<file path="src/rtl/icache.sv">
// icache: direct-mapped, read-only instruction cache between fetch and memory.
// Hits are combinational from the request and array contents. A miss fetches
// one word over the iREN/iwait handshake, installs it, and hits afterwards.
//
//   state | meaning
//   IDLE  | serve lookups; a clean miss latches its word address and starts a fill
//   FILL  | iREN held with the latched address until iwait drops or iflush aborts
module icache #(
  parameter int SETS = 16
) (
  input  logic        CLK,
  input  logic        nRST,
  input  logic        imemREN,
  input  logic [31:0] imemaddr,
  input  logic        iflush,
  output logic        ihit,
  output logic [31:0] imemload,
  output logic        iREN,
  output logic [31:0] iaddr,
  input  logic [31:0] iload,
  input  logic        iwait
);

  localparam int IDX  = $clog2(SETS);
  localparam int TAGW = 30 - IDX;

  localparam logic [0:0] IDLE = 1'b0;
  localparam logic [0:0] FILL = 1'b1;

  logic [0:0]      state_q, state_d;
  logic [29:0]     miss_addr_q, miss_addr_d;
  logic [SETS-1:0] valid_q, valid_d;
  logic [TAGW-1:0] tag_q  [SETS];
  logic [31:0]     data_q [SETS];

  logic [TAGW-1:0] req_tag;
  logic [IDX-1:0]  req_idx;
  logic [TAGW-1:0] fill_tag;
  logic [IDX-1:0]  fill_idx;
  logic            lookup_hit;
  logic            fill_done;
  logic            unused_byte_offset;

  assign req_tag  = imemaddr[31:IDX+2];
  assign req_idx  = imemaddr[IDX+1:2];
  assign fill_tag = miss_addr_q[29:IDX];
  assign fill_idx = miss_addr_q[IDX-1:0];

  // Byte offset within the word is irrelevant to a word-wide fetch.
  assign unused_byte_offset = ^imemaddr[1:0];

  assign lookup_hit = valid_q[req_idx] && (tag_q[req_idx] == req_tag);

  // A flush in the completion cycle aborts the fill without installing.
  assign fill_done = (state_q == FILL) && !iwait && !iflush;

  // Output decode: hit path is combinational in IDLE, memory port is FSM-only.
  always_comb begin
    ihit     = 1'b0;
    imemload = 32'h0;
    iREN     = 1'b0;
    iaddr    = 32'h0;
    if (state_q == IDLE) begin
      ihit = imemREN && lookup_hit && !iflush;
      if (ihit) begin
        imemload = data_q[req_idx];
      end
    end else begin
      iREN  = 1'b1;
      iaddr = {miss_addr_q, 2'b00};
    end
  end

  // Next-state logic for the FSM, the latched miss address and the valid bits.
  always_comb begin
    state_d     = state_q;
    miss_addr_d = miss_addr_q;
    valid_d     = valid_q;
    case (state_q)
      IDLE: begin
        if (imemREN && !iflush && !lookup_hit) begin
          state_d     = FILL;
          miss_addr_d = imemaddr[31:2];
        end
      end
      FILL: begin
        if (iflush || !iwait) begin
          state_d = IDLE;
        end
      end
      default: state_d = IDLE;
    endcase
    if (iflush) begin
      valid_d = '0;
    end else if (fill_done) begin
      valid_d[fill_idx] = 1'b1;
    end
  end

  // Control state; reset also removes iREN asynchronously via state_q.
  always_ff @(posedge CLK or negedge nRST) begin
    if (!nRST) begin
      state_q     <= IDLE;
      miss_addr_q <= 30'h0;
      valid_q     <= '0;
    end else begin
      state_q     <= state_d;
      miss_addr_q <= miss_addr_d;
      valid_q     <= valid_d;
    end
  end

  // Tag and data arrays are guarded by valid bits, so they carry no reset.
  always_ff @(posedge CLK) begin
    if (fill_done) begin
      tag_q[fill_idx]  <= fill_tag;
      data_q[fill_idx] <= iload;
    end
  end

endmodule

</file>
<file path="config.mk">
export PLATFORM = asap7
export DESIGN_NAME = icache
export DESIGN_NICKNAME = d
export VERILOG_FILES = /design/src/rtl/icache.sv
export SDC_FILE = /design/constraint.sdc
export NUM_CORES = 1
export LEC_CHECK = 0
export BUFFER_PORTS_ARGS = -buffer_cell BUFx4_ASAP7_75t_R
export CAP_MARGIN = 10
export CORE_AREA = 1 1 38.1 38.3
export CORNER = BC
export DETAILED_ROUTE_END_ITERATION = 10
export DIE_AREA = 0 0 39.1 39.3
export PLACE_DENSITY = 0.67
export SYNTH_ARGS = -nofsm -noshare
export SYNTH_HDL_FRONTEND = slang
export SYNTH_SLANG_ARGS = --single-unit
</file>
<file path="constraint.sdc">
# times in ps, capacitances in fF
create_clock -name CLK -period 1060 [get_ports CLK]
set_clock_uncertainty 10 [all_clocks]
set_input_delay 265 -clock CLK [delete_from_list [all_inputs] [get_ports CLK]]
set_output_delay 265 -clock CLK [all_outputs]
set_load 2 [all_outputs]
</file>
<file path="asap7_excerpts/config.mk">
# Some lines of asap7/config.mk
# The design's config.mk overrides what is set with ?=.
export DONT_USE_CELLS          = *x1p*_ASAP7* *xp*_ASAP7*
export DONT_USE_CELLS          += SDF* ICG*
export MIN_ROUTING_LAYER       ?= M2
export MIN_CLK_ROUTING_LAYER   ?= M4
export MAX_ROUTING_LAYER       ?= M7
</file>
<file path="asap7_excerpts/tech.lef">
# Some lines of asap7/lef/asap7_tech_1x_201209.lef
LAYER M1
  TYPE ROUTING ;
  DIRECTION VERTICAL ;
  PITCH 0.036 ;
  WIDTH 0.018 ;
END M1
LAYER M2
  TYPE ROUTING ;
  DIRECTION HORIZONTAL ;
  WIDTH 0.018 ;
  PITCH 0.045 0.036 ;
END M2
LAYER M3
  TYPE ROUTING ;
  DIRECTION VERTICAL ;
  PITCH 0.036 ;
  WIDTH 0.018 ;
END M3
LAYER M4
  TYPE ROUTING ;
  DIRECTION HORIZONTAL ;
  PITCH 0.048 ;
  WIDTH 0.024 ;
END M4
LAYER M5
  TYPE ROUTING ;
  DIRECTION VERTICAL ;
  PITCH 0.048 ;
  WIDTH 0.024 ;
END M5
LAYER M6
  TYPE ROUTING ;
  DIRECTION HORIZONTAL ;
  PITCH 0.064 ;
  WIDTH 0.032 ;
END M6
LAYER M7
  TYPE ROUTING ;
  DIRECTION VERTICAL ;
  PITCH 0.064 ;
  WIDTH 0.032 ;
  TYPE ROUTING ;
  DIRECTION VERTICAL ;
END M7
# Some lines of asap7/lef/asap7sc7p5t_28_R_1x_220121a.lef
SITE asap7sc7p5t
  CLASS CORE ;
  SIZE 0.054 BY 0.270 ;
END asap7sc7p5t
</file>
<file path="asap7_excerpts/setRC.tcl">
# Some lines of asap7/setRC.tcl
# kohm/um and fF/um, for estimates until the routed wires are extracted.
set_layer_rc -layer M2 -resistance 4.62311E-02 -capacitance 1.84542E-01
set_layer_rc -layer M3 -resistance 3.63251E-02 -capacitance 1.53955E-01
set_layer_rc -layer M4 -resistance 2.03083E-02 -capacitance 1.89434E-01
set_layer_rc -layer M5 -resistance 1.93005E-02 -capacitance 1.71593E-01
set_layer_rc -layer M6 -resistance 1.18619E-02 -capacitance 1.76146E-01
set_layer_rc -layer M7 -resistance 1.25311E-02 -capacitance 1.47030E-01
set_wire_rc -signal -resistance 3.23151E-02 -capacitance 1.73323E-01
set_wire_rc -clock -resistance 5.13971E-02 -capacitance 1.44549E-01
</file>
<file path="asap7_excerpts/cells.lib">
/* An excerpt, not the whole library; the values are those that the flow read. Cells: for some kinds
   of gate, the type with the most total area after synthesis of the first run. It also covers part
   of the worst setup path after layout of the first run. Delay tables are given for some arcs of
   that path. Further tables are examples, with their first few index points only. Units and nominal
   conditions, the same in each file, are given once. Everything else is left out. */
/* asap7/lib/NLDM/asap7sc7p5t_AO_RVT_FF_nldm_211120.lib.gz */
library (asap7sc7p5t_AO_RVT_FF_nldm_211120) {
  delay_model : table_lookup;
  capacitive_load_unit (1,ff);
  leakage_power_unit : "1pW";
  time_unit : "1ps";
  voltage_unit : "1V";
  nom_temperature : 0;
  nom_voltage : 0.77;
  operating_conditions (PVT_0P77V_0C) {
    process : 1;
    temperature : 0;
    voltage : 0.77;
  }
  cell (AO21x1_ASAP7_75t_R) {
    area : 0.08748;
    leakage_power () {
      value : 82.0151;
    }
    pin (Y) {
      direction : output;
      function : "(A1 * A2) + (B)";
    }
    pin (A1) {
      direction : input;
      capacitance : 0.620008;
    }
    pin (A2) {
      direction : input;
      capacitance : 0.634173;
    }
    pin (B) {
      direction : input;
      capacitance : 0.634463;
    }
  }
}
/* asap7/lib/NLDM/asap7sc7p5t_OA_RVT_FF_nldm_211120.lib.gz */
library (asap7sc7p5t_OA_RVT_FF_nldm_211120) {
  cell (OA211x2_ASAP7_75t_R) {
    area : 0.11664;
    leakage_power () {
      value : 109.87;
    }
    pin (Y) {
      direction : output;
      function : "(A1 * B * C) + (A2 * B * C)";
    }
    pin (A1) {
      direction : input;
      capacitance : 0.541166;
    }
    pin (A2) {
      direction : input;
      capacitance : 0.570419;
    }
    pin (B) {
      direction : input;
      capacitance : 0.437017;
    }
    pin (C) {
      direction : input;
      capacitance : 0.447261;
    }
  }
}
/* asap7/lib/NLDM/asap7sc7p5t_SIMPLE_RVT_FF_nldm_211120.lib.gz */
library (asap7sc7p5t_SIMPLE_RVT_FF_nldm_250407) {
  lu_table_template (delay_template_7x7) {
    variable_1 : input_net_transition;
    variable_2 : total_output_net_capacitance;
  }
  cell (AND2x2_ASAP7_75t_R) {
    area : 0.08748;
    cell_leakage_power : 91.3895;
    leakage_power () {
      value : 91.3895;
    }
    pin (Y) {
      direction : output;
      function : "(A * B)";
    }
    pin (A) {
      direction : input;
      capacitance : 0.565527;
    }
    pin (B) {
      direction : input;
      capacitance : 0.577011;
    }
  }
  cell (AND4x1_ASAP7_75t_R) {
    area : 0.10206;
    pin (Y) {
      direction : output;
      function : "(A * B * C * D)";
      timing () {
        related_pin : "C";
        timing_sense : positive_unate;
        timing_type : combinational;
        cell_rise (delay_template_7x7) {
          index_1 ("5, 10, 20, 40, 80, 160, 320");
          index_2 ("0.72, 1.44, 2.88, 5.76, 11.52, 23.04, 46.08");
          values ( \
            "21.228, 24.1138, 28.9572, 37.3467, 52.886, 83.1932, 143.601", \
            "21.9798, 24.868, 29.7015, 38.0986, 53.6316, 83.9564, 144.355", \
            "23.4164, 26.2972, 31.1271, 39.5331, 55.0666, 85.3881, 145.799", \
            "25.615, 28.5882, 33.5261, 42.048, 57.6613, 87.979, 148.364", \
            "29.1102, 32.1489, 37.1619, 45.7675, 61.5482, 92.0354, 152.426", \
            "34.3787, 37.5717, 42.7477, 51.4943, 67.2519, 97.8454, 158.496", \
            "41.9928, 45.6135, 51.1884, 60.309, 76.4172, 107.058, 167.746" \
          );
        }
      }
    }
    pin (A) {
      direction : input;
      capacitance : 0.65759;
    }
    pin (B) {
      direction : input;
      capacitance : 0.613859;
    }
    pin (C) {
      direction : input;
      capacitance : 0.612111;
    }
    pin (D) {
      direction : input;
      capacitance : 0.630056;
    }
  }
  cell (NAND2x1_ASAP7_75t_R) {
    area : 0.08748;
    cell_leakage_power : 73.0228;
    leakage_power () {
      value : 73.0228;
    }
    pin (Y) {
      direction : output;
      function : "(!A) + (!B)";
    }
    pin (A) {
      direction : input;
      capacitance : 1.07898;
    }
    pin (B) {
      direction : input;
      capacitance : 1.08055;
    }
  }
  cell (NOR3x2_ASAP7_75t_R) {
    area : 0.2916;
    pin (Y) {
      direction : output;
      function : "(!A * !B * !C)";
      timing () {
        related_pin : "C";
        timing_sense : negative_unate;
        timing_type : combinational;
        cell_rise (delay_template_7x7) {
          index_1 ("5, 10, 20, 40, 80, 160, 320");
          index_2 ("1.44, 2.88, 5.76, 11.52, 23.04, 46.08, 92.16");
          values ( \
            "8.90912, 10.8727, 14.7083, 22.2932, 37.3623, 67.4678, 127.706", \
            "10.0331, 12.021, 15.8721, 23.4658, 38.5677, 68.6915, 128.908", \
            "11.5413, 13.7232, 17.7816, 25.4074, 40.5138, 70.6663, 130.866", \
            "13.4497, 15.9277, 20.4299, 28.6732, 43.9732, 74.152, 134.35", \
            "15.4917, 18.5789, 23.9819, 33.3445, 50.0447, 80.765, 141.085", \
            "16.8707, 21.0823, 28.1205, 39.6105, 58.8227, 92.6151, 154.13", \
            "16.7907, 22.6413, 32.1761, 47.1273, 70.8799, 110.168, 178.092" \
          );
        }
      }
    }
    pin (A) {
      direction : input;
      capacitance : 2.90047;
    }
    pin (B) {
      direction : input;
      capacitance : 2.83544;
    }
    pin (C) {
      direction : input;
      capacitance : 2.63188;
    }
  }
}
/* asap7/lib/NLDM/asap7sc7p5t_SEQ_RVT_FF_nldm_220123.lib */
library (asap7sc7p5t_SEQ_RVT_FF_nldm_220123) {
  power_lut_template (passive_power_template_7x1) {
    variable_1 : input_transition_time;
  }
  cell (DFFHQNx1_ASAP7_75t_R) {
    area : 0.2916;
    leakage_power () {
      value : 150.698;
    }
    pin (QN) {
      direction : output;
      function : "IQN";
    }
    pin (CLK) {
      direction : input;
      capacitance : 0.52201;
      internal_power () {
        when : "(!D * !QN)";
        fall_power (passive_power_template_7x1) {
          index_1 ("5, 10");
          values ( \
            "0.729938, 0.724046" \
          );
        }
      }
    }
    pin (D) {
      direction : input;
      capacitance : 0.62135;
    }
    ff (IQN,IQNN) {
      clocked_on : "CLK";
      next_state : "!D";
    }
  }
}
</file>
---- Word level (Yosys, flattened, before mapping) ----
Memories as Yosys holds them, arrays and structs flattened.
Cells that the tools add are included.
storage, ports and cells
  output and inout port bits .............. 66
  register bits ........................... 47
  memory bits (writable) .................. 928
  memories kept ........................... 2
  logic and storage cells ................. 41
  input bits .............................. 69
memory list
  memory  words  bits a word  rd ports  clocked after memory_dff  write ports  RTL line  source
  data_q  16     32           1         0                         1            34        logic [31:0] data_q [SETS];
  tag_q   16     26           1         0                         1            33        logic [TAGW-1:0] tag_q [SETS];
cells by class
  order comparisons ....................... 3
  bitwise gates (word level) .............. 2
  reductions and logical operators ........ 14
  mux-type cells .......................... 16
  equal/unequal tests ..................... 1
operators with widths
  cell                count
  $mux 32             3
  $mux 16             2
  $eq 26x26->1        1
  $or 16x16->16       1
  $lt 4x5->1 const B  2
  $logic_and 1x1->1   8
  $mux 1              8
  $bmux 1 s4          1
  $demux 1 s4         1
  $ge 4x1->1 const B  1
  $logic_not 1->1     3
  $pmux 1 s2          1
  $reduce_and 2->1    1
  $reduce_bool 2->1   1
  $logic_or 1x1->1    1
  $not 1->1           1

---- Depth between registers and ports, before layout ----
Gate-level depths: netlist of the first run.
  depth in word-level cells ............... 7
  gate-level depth with buffers ........... 14
  gate-level depth less buffers ........... 10

---- Least setup slack after synthesis of the first run ----
Ideal clock, no wire load.
  path kind ............................... input-to-output
  start point ............................. input imemaddr[3]
  end point ............................... output imemload[10]
  stages on the path ...................... 13
  data arrival time ....................... 533.2 ps
  slack ................................... 251.8 ps
  path buffers ............................ 4
  required time ........................... 785.0 ps
  cells stage by stage .................... BUFx6f -> AND2x2 -> BUFx3 -> BUFx3 -> AO33x2 -> NOR2x1 -> XNOR2x2 -> OA21x2 -> OR4x1 -> OR5x1 -> NOR3x2 -> BUFx4f -> OA21x2
between the ends
  word-level cells in the longest chain between the ends .. 7
  elaborated cells on any way between the ends .. 10
  those cells by class .................... eq/ne (1); mux (4); reduce/logical (3); memory (2)
ends and longest elaborated chain
  item                                                RTL line  source
  start: declaration                                  14        input logic [31:0] imemaddr,
  $mem_v2 16x26 / $bmux 1 s4 (equally long branches)  -
  $eq 26x26->1 / $mux 1 (equally long branches)       52        assign lookup_hit = valid_q[req_idx] && (tag_q[req_idx] == req_tag);
  $logic_and 1x1->1                                   52
  $logic_and 1x1->1 (2 in a row)                      64        ihit = imemREN && lookup_hit && !iflush;
  $mux 32 *                                           65        if (ihit) begin
  $mux 32 *                                           63        if (state_q == IDLE) begin
  end: declaration                                    17        output logic [31:0] imemload,
Mark *: on every way between the ends. The rest lies on a longest branch, timed or not. The select of a mux whose other input is x is not followed.

---- Final worst setup path of the first run ----
  start point ............................. input imemaddr[2]
  end point ............................... output imemload[13]
The elaborated chain is that of the path after synthesis.

---- Cells and area after synthesis of the first run, for the excerpt's cell types ----
cells by type
  library cell                   count  total area (µm²)
  DFFHQNx1                       928    270.605
  AO21x1                         711    62.198
  NAND2x1                        543    47.502
  OA211x2                        387    45.140
  AND2x2                         452    39.541
  AND4x1                         12     1.225
  NOR3x2                         1      0.292
  types not in the excerpt (35)  2349   214.676
  all cells                      5383   681.178

---- Worst setup path after layout of the first run, arc by arc ----
With extracted wires. A load is pins plus wire; the timer also models wire resistance, so a delay can differ from the table's value at that load.
start of the path
  path kind ............................... input-to-output
  input arrival ........................... 265.0 ps
arcs
  library cell  pins   edges       input wire delay (ps)  slew at the input (ps)  output load (fF)  arc delay (ps)
  BUFx12        A->Y   rise->rise  0.1                    0.2                     120.40            22.7
  INVx3         A->Y   rise->fall  63.1                   200.8                   26.47             61.1
  BUFx6f        A->Y   fall->fall  1.5                    90.4                    62.65             36.9
  AO21x1        A2->Y  fall->fall  31.1                   112.7                   0.75              29.7
  AO22x1        A2->Y  fall->fall  0.1                    9.6                     1.63              21.5
  OR4x1         D->Y   fall->fall  0.3                    14.0                    0.82              27.2
  OA21x2        B->Y   fall->fall  0.1                    11.3                    1.95              15.1
  XOR2x2        B->Y   fall->rise  0.5                    12.0                    1.92              26.8
  AND4x1        C->Y   rise->rise  0.3                    10.6                    1.50              25.1
  NAND3x1       C->Y   rise->fall  0.1                    15.1                    2.68              12.2
  NOR3x2        C->Y   fall->rise  0.2                    18.5                    25.46             36.1
  BUFx6f        A->Y   rise->rise  15.1                   102.7                   19.77             31.2
  OA21x2        B->Y   rise->rise  4.5                    30.5                    3.36              23.3
  BUFx4         A->Y   rise->rise  1.4                    15.8                    2.14              20.6
end of the path
  data arrival time ....................... 773.0 ps
  required time ........................... 785.0 ps
  slack ................................... 12.0 ps

==> summary.txt, run 1 <==
Run status
  • Run status: finished with violations
  • Failing checks: max-slew violations

Cells and area
  • Non-Filler Instances: between 5000 and 6000
  • ANT cells: 0
  • Filler cells: 6896
  • Total Nets Final: approximately 5200
  • Share of cells above drive strength 1: 0.2800
  • Sequential cell area: 288.4 µm²
  • Area of the multi-input gates: 337.9 µm²
  • Syn-to-layout area delta: 2.461%

Timing
  • Setup TNS: 0 ps
  • Final period utilization: 0.9887
  • Fmax: 954.2 MHz
  • Hold WS: roughly 26 ps
  • Max Slew Vio Count: 51
  • Slew HR: -0.04528
  • Final setup fails: 0
  • Final hold viol count: 0
  • Least-Margin Pin Slew: 334.5 ps
  • RSZ-0062 raised after global routing: false
  • Final min period: 1048 ps

Power
  • Pleak: 0.4577 µW
  • PwrDens: 6058 nW/µm²
  • Worst IR Drop VDD: 2352 µV

Worst setup path
  • Setup Crit Path Kind: in -> out
  • Crit path max fanout: 123
  • Critical Path RT: 785 ps
  • R2r startpoint: state_q
  • Cell chain of the critical path: BUFx12 > INVx3 > BUFx6f > AO21x1 > AO22x1 > OR4x1 > OA21x2 > XOR2x2 > AND4x1 > NAND3x1 > NOR3x2 > BUFx6f > OA21x2 > BUFx4
  • Buf/Inv on CP: 5
  • Crit path launch: imemaddr[2]
  • CP peak stage delay: 61 ps
  • Crit path to: imemload[13]
  • CP Depth: 14
  • CP max stage cell: INVx3
  • Worst reg2reg path endpoint: data_q[1][0]
  • R2R Setup Slk: 569 ps
  • CP arrival: 773 ps
  • Startpoint types: primary input
  • Crit-path leading delay family: buffers and inverters
  • R2R cell count: 8
  • Endpoint class of the critical path: primary output

Synth
  • Most common cell in the synthesized netlist: DFFHQNx1
  • Synth warn: 1
  • Sequential area share after synthesis: 0.4234
  • Syn Area/Cell: approximately 0.13 µm²
  • Cell taking the most area after synthesis: DFFHQNx1
  • Ranking of synthesized cells by area: DFFHQNx1, AO21x1, NAND2x1
  • Async S/R FF share, synth: 0.04821
  • Synth top area share: 0.3973
  • Most used flip-flop cell after synthesis: DFFHQNx1
  • Top cells by count, synth: DFFHQNx1, AO21x1, NAND2x1
  • Yosys reg bits: 975
  • Synth cell types: 42
  • Post-Synthesis Cell Area: 681.2 µm²
  • Cells after Synth: 5383

Die
  • IO Count: around 140
  • Core Box Area: between 1000 and 1500 µm²
  • DIE AREA: 1537 µm²
  • Die Y-Extent: 39.30 µm
  • Effective utilization at floorplan: 0.4971
  • Row count: roughly 140
  • Die width: 39.10 µm

Clock network
  • H-tree depth: 2
  • Clock latency on the worst-skew pair: 84 ps
  • Hold_buf cts: 0
  • CTS tree: built
  • Clock transition time at the flip-flop clock pins of the worst setup and hold paths: about 14 ps
  • CTS resizes: 0
  • CTS max path bufs: 3
  • CTS Root Cell: BUFx8
  • Total setup buffers inserted after CTS: 0
  • Clock sink count: about 980
  • CTS buffer count: 51

Placed design
  • Hpwl dp: 9236 µm
  • Placed cells: 5467
  • Placer Congestion: 0.5639
  • Number of port buffers: 130

Drt
  • Post-DRT Antenna Nets: 0
  • Initial DRC Count: 1112
  • Number of remaining DRC errors: 0
  • WL/cell: roughly 3 µm
  • Vias: ~47000
  • Via density: between 8 and 9
  • Routed wire length: 16480 µm
  • Total iterations of the first detailed-routing run: 5

Global routing
  • First-pass GRT wire length: 23960 µm
  • Vias in the first global route: 40350
  • Gr usage total: 0.1249
  • Overflow after GRT: 0
  • Largest net degree at the start of global routing: 128

Worst hold path
  • Min-Delay Path Class: reg -> reg

Flow run
  • Max-Cap Viols: 0
per-stage QoR:
step	power (µW)	cell area [µm²]	worst slack, ps	util
after floorplan	3119	683.2	251.8	-
after global routing	4326	697.9	19.98	0.5094
final	4228	697.9	11.95	0.5094
after global placement	3205	676.1	48.40	0.4934
after detailed placement	3214	676.1	48.27	0.4934
after CTS	4229	697.9	47.21	0.5094
cell families (layout without fill, tap and decap cells):
logic type,count (synthesis),after routing,share of synthesized area
other,2,49,0.0001284
and+or+nand+nor,1778,1778,0.2307
xor gates and xnor gates,23,23,0.005415
DFF,975,975,0.4234
buffers and inverters,907,695,0.08179
AOI/OAI and AO/OA,1698,1698,0.2586
flip-flops by register name (all words and copies together), names as in the netlist:
register	cells
data_q	512
tag_q	416
state_q	1
valid_q	16
miss_addr_q	30
layout make-up:
class | instances | share of cell area
Sequential cell | 975 | 0.4132
Tie cell | 49 | 0.003071
Clock inverter | 10 | 0.001776
Tap cell | 343 | 0.01433
Inverter | 407 | 0.02565
Multi-Input combinational cell | 3499 | 0.4841
Timing Repair Buffer | 194 | 0.02820
Clock buffer | 84 | 0.02958
how the worst min path moves through the flow:
stage / cells past startpoint / from / endpoint
detailed placement: 1 / tag_q[7][7] / tag_q[7][7]
finish: 1 / tag_q[6][7] / tag_q[6][7]
global placement: 1 / tag_q[15][22] / tag_q[15][22]
floorplan: 1 / tag_q[15][14] / tag_q[15][14]
global route: 1 / tag_q[2][7] / tag_q[2][7]
CTS: 1 / tag_q[7][7] / tag_q[7][7]
routing by layer:
layer | vias to the layer above | wire length, µm | GRT usage
M7 | - | 0 | 0
M6 | 0 | 0 | 0
M5 | 2 | 283 | 0.01656
M4 | 233 | 1672 | 0.02028
M3 | 2769 | 7810 | 0.2515
M2 | 26840 | 6710 | 0.3195
M1 | 17450 | - | -
report_power, final:
part / leakage (µW) / switching (µW) / internal [µW]
sequential: 0.140 / 255 / 1970
clock: 0.0209 / 506 / 547
combinational: 0.297 / 408 / 539
layout by cell type (no fill, tap or decap), types with 17 or more instances in the layout:
cell / n
BUFx16f: 46
AND3x1: 168
DFFHQNx1: 928
OAI21x1: 43
OR3x1: 158
AND2x2: 452
BUFx4: 128
INVx1: 403
OR2x2: 30
OA211x2: 387
TIEHIx1: 47
OA21x2: 226
XNOR2x2: 20
DFFASRHQNx1: 47
OR4x1: 17
AOI22x1: 20
NOR2x1: 361
BUFx3: 53
NAND2x1: 538
AO21x1: 711
AOI21x1: 272
(Power assumes the default switching activity.)
==> inputs of run 2 (changes only) <==
--- a/config.mk
+++ b/config.mk
@@ -7,11 +7,11 @@
 export LEC_CHECK = 0
 export BUFFER_PORTS_ARGS = -buffer_cell BUFx4_ASAP7_75t_R
 export CAP_MARGIN = 10
-export CORE_AREA = 1 1 38.1 38.3
+export CORE_AREA = 1 1 33.5 33.7
 export CORNER = BC
 export DETAILED_ROUTE_END_ITERATION = 10
-export DIE_AREA = 0 0 39.1 39.3
-export PLACE_DENSITY = 0.67
+export DIE_AREA = 0 0 34.5 34.7
+export PLACE_DENSITY = 0.83
 export SYNTH_ARGS = -nofsm -noshare
 export SYNTH_HDL_FRONTEND = slang
 export SYNTH_SLANG_ARGS = --single-unit
==> run 2 against run 1 <==
Compared with the run above:
- the run now ends clean
- via count fell by 0.40%
- global-route usage up 2.7 points
- routed wire length fell by 5.4%
- clock-buffer cell count fell by 1
- critical path depth did not move
- critical endpoint is now imemload[21]
==> summary.txt, run 2 (synthesized netlist as in run 1, its figures left out) <==
Run status
  • Run status: finished, final reports clean

Placed design
  • Placer Congestion: approximately 0.59
  • Hpwl dp: 8724 µm
  • Post-DP Area: approximately 670 µm²
  • Post-Place Worst Slack: 78.70 ps
  • Number of port buffers: 130

Drt
  • WL/cell: 2.830 µm
  • Via density: between 8 and 9
  • Wire length on M2: 5364 µm
  • Number of remaining DRC errors: 0
  • Vias: between 40000 and 50000
  • DR WL M3: 7550 µm
  • Total iterations of the first detailed-routing run: 4
  • Routed wire length: 15580 µm
  • Post-DRT Antenna Nets: 0
  • Initial DRC Count: around 1200
  • WL M4: 2283 µm

Cells and area
  • ANT cells: 0
  • Max reg flops: 512
  • Biggest regs: data_q: 512 flops, tag_q: 416 flops, miss_addr_q: 30 flops
  • Area of the multi-input gates: 337.9 µm²
  • Post-Route Utilization: 0.6612
  • Most frequent cells in the layout: DFFHQNx1, AO21x1, NAND2x1, AND2x2, INVx1
  • Commonest non-fill, non-tap cell in the layout: DFFHQNx1
  • Filler cells: 5324
  • Finished Cell Area: between 600 and 700 µm²
  • Share of cells above drive strength 1: 0.2783
  • Sequential cell area: roughly 290 µm²
  • Most flop-heavy register: data_q
  • Total Nets Final: 5235
  • Syn-to-layout area delta: 2.068%

Power
  • Switching portion of total power: 0.2760
  • Reg power frac: 0.530
  • Power Total: approximately 4200 µW
  • PwrDens: around 6100 nW/µm²
  • Clock power share: 0.244
  • NetSw: 1161 µW
  • Pleak: 0.4564 µW
  • Portion of total power attributed to combinational logic: 0.226
  • Worst IR Drop VDD: 3658 µV
  • Internal: approximately 3000 µW

Die
  • Effective utilization at floorplan: 0.6478
  • Core Box Area: ~1100 µm²
  • Die Y-Extent: 34.70 µm
  • Die width: 34.50 µm
  • IO Count: around 140
  • DIE AREA: approximately 1200 µm²
  • Row count: 120

Global routing
  • Overflow after GRT: 0
  • Vias in the first global route: 41400
  • First-pass GRT wire length: about 23000 µm
  • Gr usage total: 0.1524
  • Largest net degree at the start of global routing: 135

Worst setup path
  • CP arrival: 761 ps
  • Critical Path RT: slightly below 800 ps
  • Buf/Inv on CP: 5
  • R2R cell count: 7
  • Cell chain of the critical path: BUFx12 > INVx3 > BUFx6f > AO21x1 > AOI221x1 > AND2x2 > OA33x2 > AND4x1 > AND5x1 > NAND3x1 > NOR3x2 > BUFx6f > OA21x2 > BUFx4
  • Worst path most repeated cell: BUFx6f
  • Setup Crit Path Kind: in -> out
  • CP peak stage delay: 35 ps
  • CP max stage cell: BUFx6f
  • Crit-path leading delay family: buffers and inverters
  • Crit path max fanout: 107
  • CP Depth: 14
  • Endpoint class of the critical path: primary output
  • Startpoint types: primary input

Clock network
  • Clock sink count: about 980
  • Clock transition time at the flip-flop clock pins of the worst setup and hold paths: approximately 14 ps
  • CTS Root Cell: BUFx8
  • Total setup buffers inserted after CTS: 0
  • H-tree depth: 2
  • CTS resizes: 0
  • CTS buffer count: 49
  • Clock latency on the worst-skew pair: 83 ps
  • CTS max path bufs: 3
  • CTS tree: built
  • Hold_buf cts: 0

Timing
  • Final min period: 1036 ps
  • Max Slew Vio Count: 0
  • Setup TNS: 0 ps
  • RSZ-0062 raised after global routing: false
  • Final setup fails: 0
  • Final hold viol count: 0
  • Min setup slack post-route: 24.15 ps
  • Least-Margin Pin Slew: 297.7 ps
  • Slew HR: 0.06955
  • Final period utilization: 0.9772
  • Fmax: between 900 and 1000 MHz

Worst hold path
  • Hold Crit Depth: 1
  • Min-Delay Path Class: reg -> reg

Flow run
  • Max-Cap Viols: 0
run 2: power groups by stage:
stage / combinational (µW) / clock (µW) / sequential (µW)
after global placement: 924 / 0 / 2270
final: 950 / 1030 / 2230
after detailed placement: 935 / 0 / 2280
after global routing: 990 / 1060 / 2240
after CTS: 941 / 1020 / 2230
after floorplan: 894 / 0 / 2220
run 2: layout make-up:
type / count / area share
clock buffers: 83 / 0.02911
clock inverters: 8 / 0.001342
inverters: 407 / 0.02573
multi-input cells: 3499 / 0.4860
flip-flops and latches: 975 / 0.4148
well taps: 301 / 0.01262
tie cells: 49 / 0.003083
repair buffers: 185 / 0.02726
run 2: worst paths after layout:
kind                             startpoint               to  slack (ps)
worst max-delay path            imemaddr[2]     imemload[21]          24
worst min-delay path            tag_q[7][7]      tag_q[7][7]          26
worst max register to register      state_q     data_q[6][2]         592
worst min register to register  tag_q[7][7]      tag_q[7][7]          26
max in group asynchronous              nRST  miss_addr_q[17]         808
min in group asynchronous              nRST   miss_addr_q[8]         189
run 2: metal layers:
metal,global-route usage,vias up
M3,0.3137,3500
M4,0.03268,308
M6,0,2
M1,-,17430
M7,0,-
M5,0.02805,4
M2,0.3683,25860
run 2: metrics by stage:
step                      instances  hold slack, ps
after floorplan                5430           24.28
after global placement         5416           25.16
final                          5507           25.68
after global routing           5507           26.57
after detailed placement       5416           25.39
after CTS                      5507           25.61
==> inputs of run 3 (changes only) <==
--- a/config.mk
+++ b/config.mk
@@ -7,11 +7,12 @@
 export LEC_CHECK = 0
 export BUFFER_PORTS_ARGS = -buffer_cell BUFx4_ASAP7_75t_R
 export CAP_MARGIN = 10
-export CORE_AREA = 1 1 33.5 33.7
+export CORE_AREA = 1 1 34 34.2
 export CORNER = BC
 export DETAILED_ROUTE_END_ITERATION = 10
-export DIE_AREA = 0 0 34.5 34.7
-export PLACE_DENSITY = 0.83
+export DIE_AREA = 0 0 35 35.2
+export PLACE_DENSITY = 0.81
+export SKIP_CTS_REPAIR_TIMING = 1
 export SYNTH_ARGS = -nofsm -noshare
 export SYNTH_HDL_FRONTEND = slang
 export SYNTH_SLANG_ARGS = --single-unit
==> constraint.sdc (replaced) <==
# times in ps, capacitances in fF
create_clock -name CLK -period 1090 [get_ports CLK]
set_clock_uncertainty 10 [all_clocks]
set_input_delay 272.5 -clock CLK [delete_from_list [all_inputs] [get_ports CLK]]
set_output_delay 272.5 -clock CLK [all_outputs]
set_load 2 [all_outputs]
==> run 3 against run 2 <==
Compared with the run above:
- the flow now finishes with violations (max-slew violations)
- setup slack improved by 60 ps
- design area barely moved
- sequential share of layout area about the same
- clock-buffer cell count down 5
- sequential cell count unchanged
- routed wire length increased by 2.7%
- largest power group unchanged
- critical endpoint unchanged
- critical path depth unchanged
- non-clock buffer count increased by 5
- die area rose by 2.9%
==> summary.txt, run 3 (synthesized netlist as in run 1, its figures left out) <==
Drt
  • DR WL M3: 7744 µm
  • Number of remaining DRC errors: 0
  • Wire length on M2: between 5000 and 6000 µm
  • Vias: ~47000
  • Total iterations of the first detailed-routing run: 5
  • Via density: between 8 and 9
  • WL M4: 2364 µm
  • WL/cell: 2.900 µm
  • Initial DRC Count: around 1400
  • Routed wire length: 16000 µm
  • Post-DRT Antenna Nets: 0

Worst setup path
  • Cell chain of the critical path: BUFx12 > INVx3 > BUFx3 > OA211x2 > AO21x1 > AO221x1 > OA21x2 > XOR2x2 > AND4x1 > NAND3x1 > NOR3x2 > BUFx3 > OA21x2 > BUFx4
  • Critical Path RT: 808 ps
  • Crit path max fanout: 74
  • Crit-path leading delay family: buffers and inverters
  • CP max stage cell: INVx3
  • Setup Crit Path Kind: in -> out
  • CP arrival: slightly above 700 ps
  • CP peak stage delay: 52 ps
  • Buf/Inv on CP: 5
  • Startpoint types: primary input
  • Endpoint class of the critical path: primary output

Cells and area
  • Total Nets Final: 5240
  • Finished Cell Area: 695.5 µm²
  • Biggest regs: data_q: 512 flops, tag_q: 416 flops, miss_addr_q: 30 flops
  • Sequential cell area: 288.4 µm²
  • Most frequent cells in the layout: DFFHQNx1, AO21x1, NAND2x1, AND2x2, INVx1
  • Max reg flops: 512
  • ANT cells: 0
  • Commonest non-fill, non-tap cell in the layout: DFFHQNx1
  • Filler cells: roughly 5500
  • Syn-to-layout area delta: 2.108%
  • Share of cells above drive strength 1: 0.2787
  • Non-Filler Instances: 5516
  • Area of the multi-input gates: about 340 µm²
  • Most flop-heavy register: data_q

Power
  • Clock power share: 0.242
  • Reg power frac: 0.531
  • Pleak: 0.4563 µW
  • Worst IR Drop VDD: 2628 µV
  • PwrDens: 5867 nW/µm²
  • Switching portion of total power: 0.2791
  • NetSw: 1139 µW
  • Internal: about 3000 µW
  • Portion of total power attributed to combinational logic: 0.227

Clock network
  • Clock latency on the worst-skew pair: 85 ps
  • H-tree depth: 2
  • CTS max path bufs: 3
  • CTS tree: built
  • CTS Root Cell: BUFx8
  • CTS buffer count: 49
  • Clock sink count: 975
  • Clock transition time at the flip-flop clock pins of the worst setup and hold paths: 16 ps

Global routing
  • Largest net degree at the start of global routing: 122
  • First-pass GRT wire length: 23580 µm
  • Gr usage total: 0.1522
  • Overflow after GRT: 0
  • Vias in the first global route: roughly 42000

Timing
  • Final min period: slightly above 1000 ps
  • Setup TNS: 0 ps
  • Slew HR: -0.03147
  • Least-Margin Pin Slew: approximately 330 ps
  • Hold WS: 25.66 ps
  • Final period utilization: 0.9232
  • RSZ-0062 raised after global routing: false
  • Final hold viol count: 0
  • Final setup fails: 0
  • Max Slew Vio Count: 39
  • Fmax: slightly below 1000 MHz
  • Min setup slack post-route: 83.73 ps

Die
  • Core Box Area: 1085 µm²
  • Die width: between 30 and 40 µm
  • IO Count: 135
  • Effective utilization at floorplan: 0.6278
  • Row count: 122
  • DIE AREA: around 1200 µm²
  • Die Y-Extent: 35.20 µm

Worst hold path
  • Min-Delay Path Class: reg -> reg

Placed design
  • Hpwl dp: around 8900 µm
  • Post-DP Area: 674.6 µm²
  • Number of port buffers: 130
  • Placed cells: approximately 5400
  • Post-Place Worst Slack: 105.9 ps
  • Placer Congestion: roughly 0.58

Run status
  • Run status: finished with violations
  • Failing checks: max-slew violations

Flow run
  • Max-Cap Viols: 0
run 3: layout make-up:
type / instances / area share
Tap cell: 306 / 0.01283
Multi-Input combinational cell: 3499 / 0.4857
Inverter: 407 / 0.02572
Clock inverter: 12 / 0.002453
Timing Repair Buffer: 190 / 0.02788
Sequential cell: 975 / 0.4147
Tie cell: 49 / 0.003081
Clock buffer: 78 / 0.02763
run 3: worst register-to-register path: cells and delay by family, from the launching register on:
kind / cells / stage delay (ps)
compound gates: 1 / 20
buf+inv: 4 / 203
flops: 1 / 44
simple gates: 4 / 247
run 3: worst paths after layout:
| check | from | endpoint | slack (ps) | depth (start not counted) |
|---|---|---|---|---|
| max in group asynchronous | nRST | miss_addr_q[29] | 831 | 1 |
| worst max register to register | state_q | data_q[3][14] | 561 | 9 |
| worst min-delay path | tag_q[7][7] | tag_q[7][7] | 26 | 1 |
| worst min register to register | tag_q[7][7] | tag_q[7][7] | 26 | 1 |
| worst max-delay path | imemaddr[2] | imemload[21] | 84 | 14 |
| min in group asynchronous | nRST | state_q | 195 | 1 |
run 3: stage by stage:
step / utilization / power (µW)
floorplan: - / 3033
global placement: 0.6217 / 3110
detailed placement: 0.6217 / 3124
CTS: 0.6410 / 4070
global route: 0.6410 / 4167
finish: 0.6410 / 4081
run 3: power by group through the flow:
stage          logic (µW)  clock network [µW]  registers (µW)
2_1_floorplan         870                   0            2160
3_3_place_gp          900                   0            2210
3_5_place_dp          911                   0            2210
4_1_cts               916                 985            2170
5_1_grt               964                1020            2180
6_report              926                 989            2170
run 3: metal layers:
layer | share of wire | track usage | up-vias
M1 | - | - | 17440
M2 | 0.34 | 0.3672 | 26000
M3 | 0.48 | 0.3161 | 3512
M4 | 0.15 | 0.03036 | 310
M5 | 0.025 | 0.02701 | 12
M6 | 0.00063 | 0 | 2
M7 | 0 | 0 | -
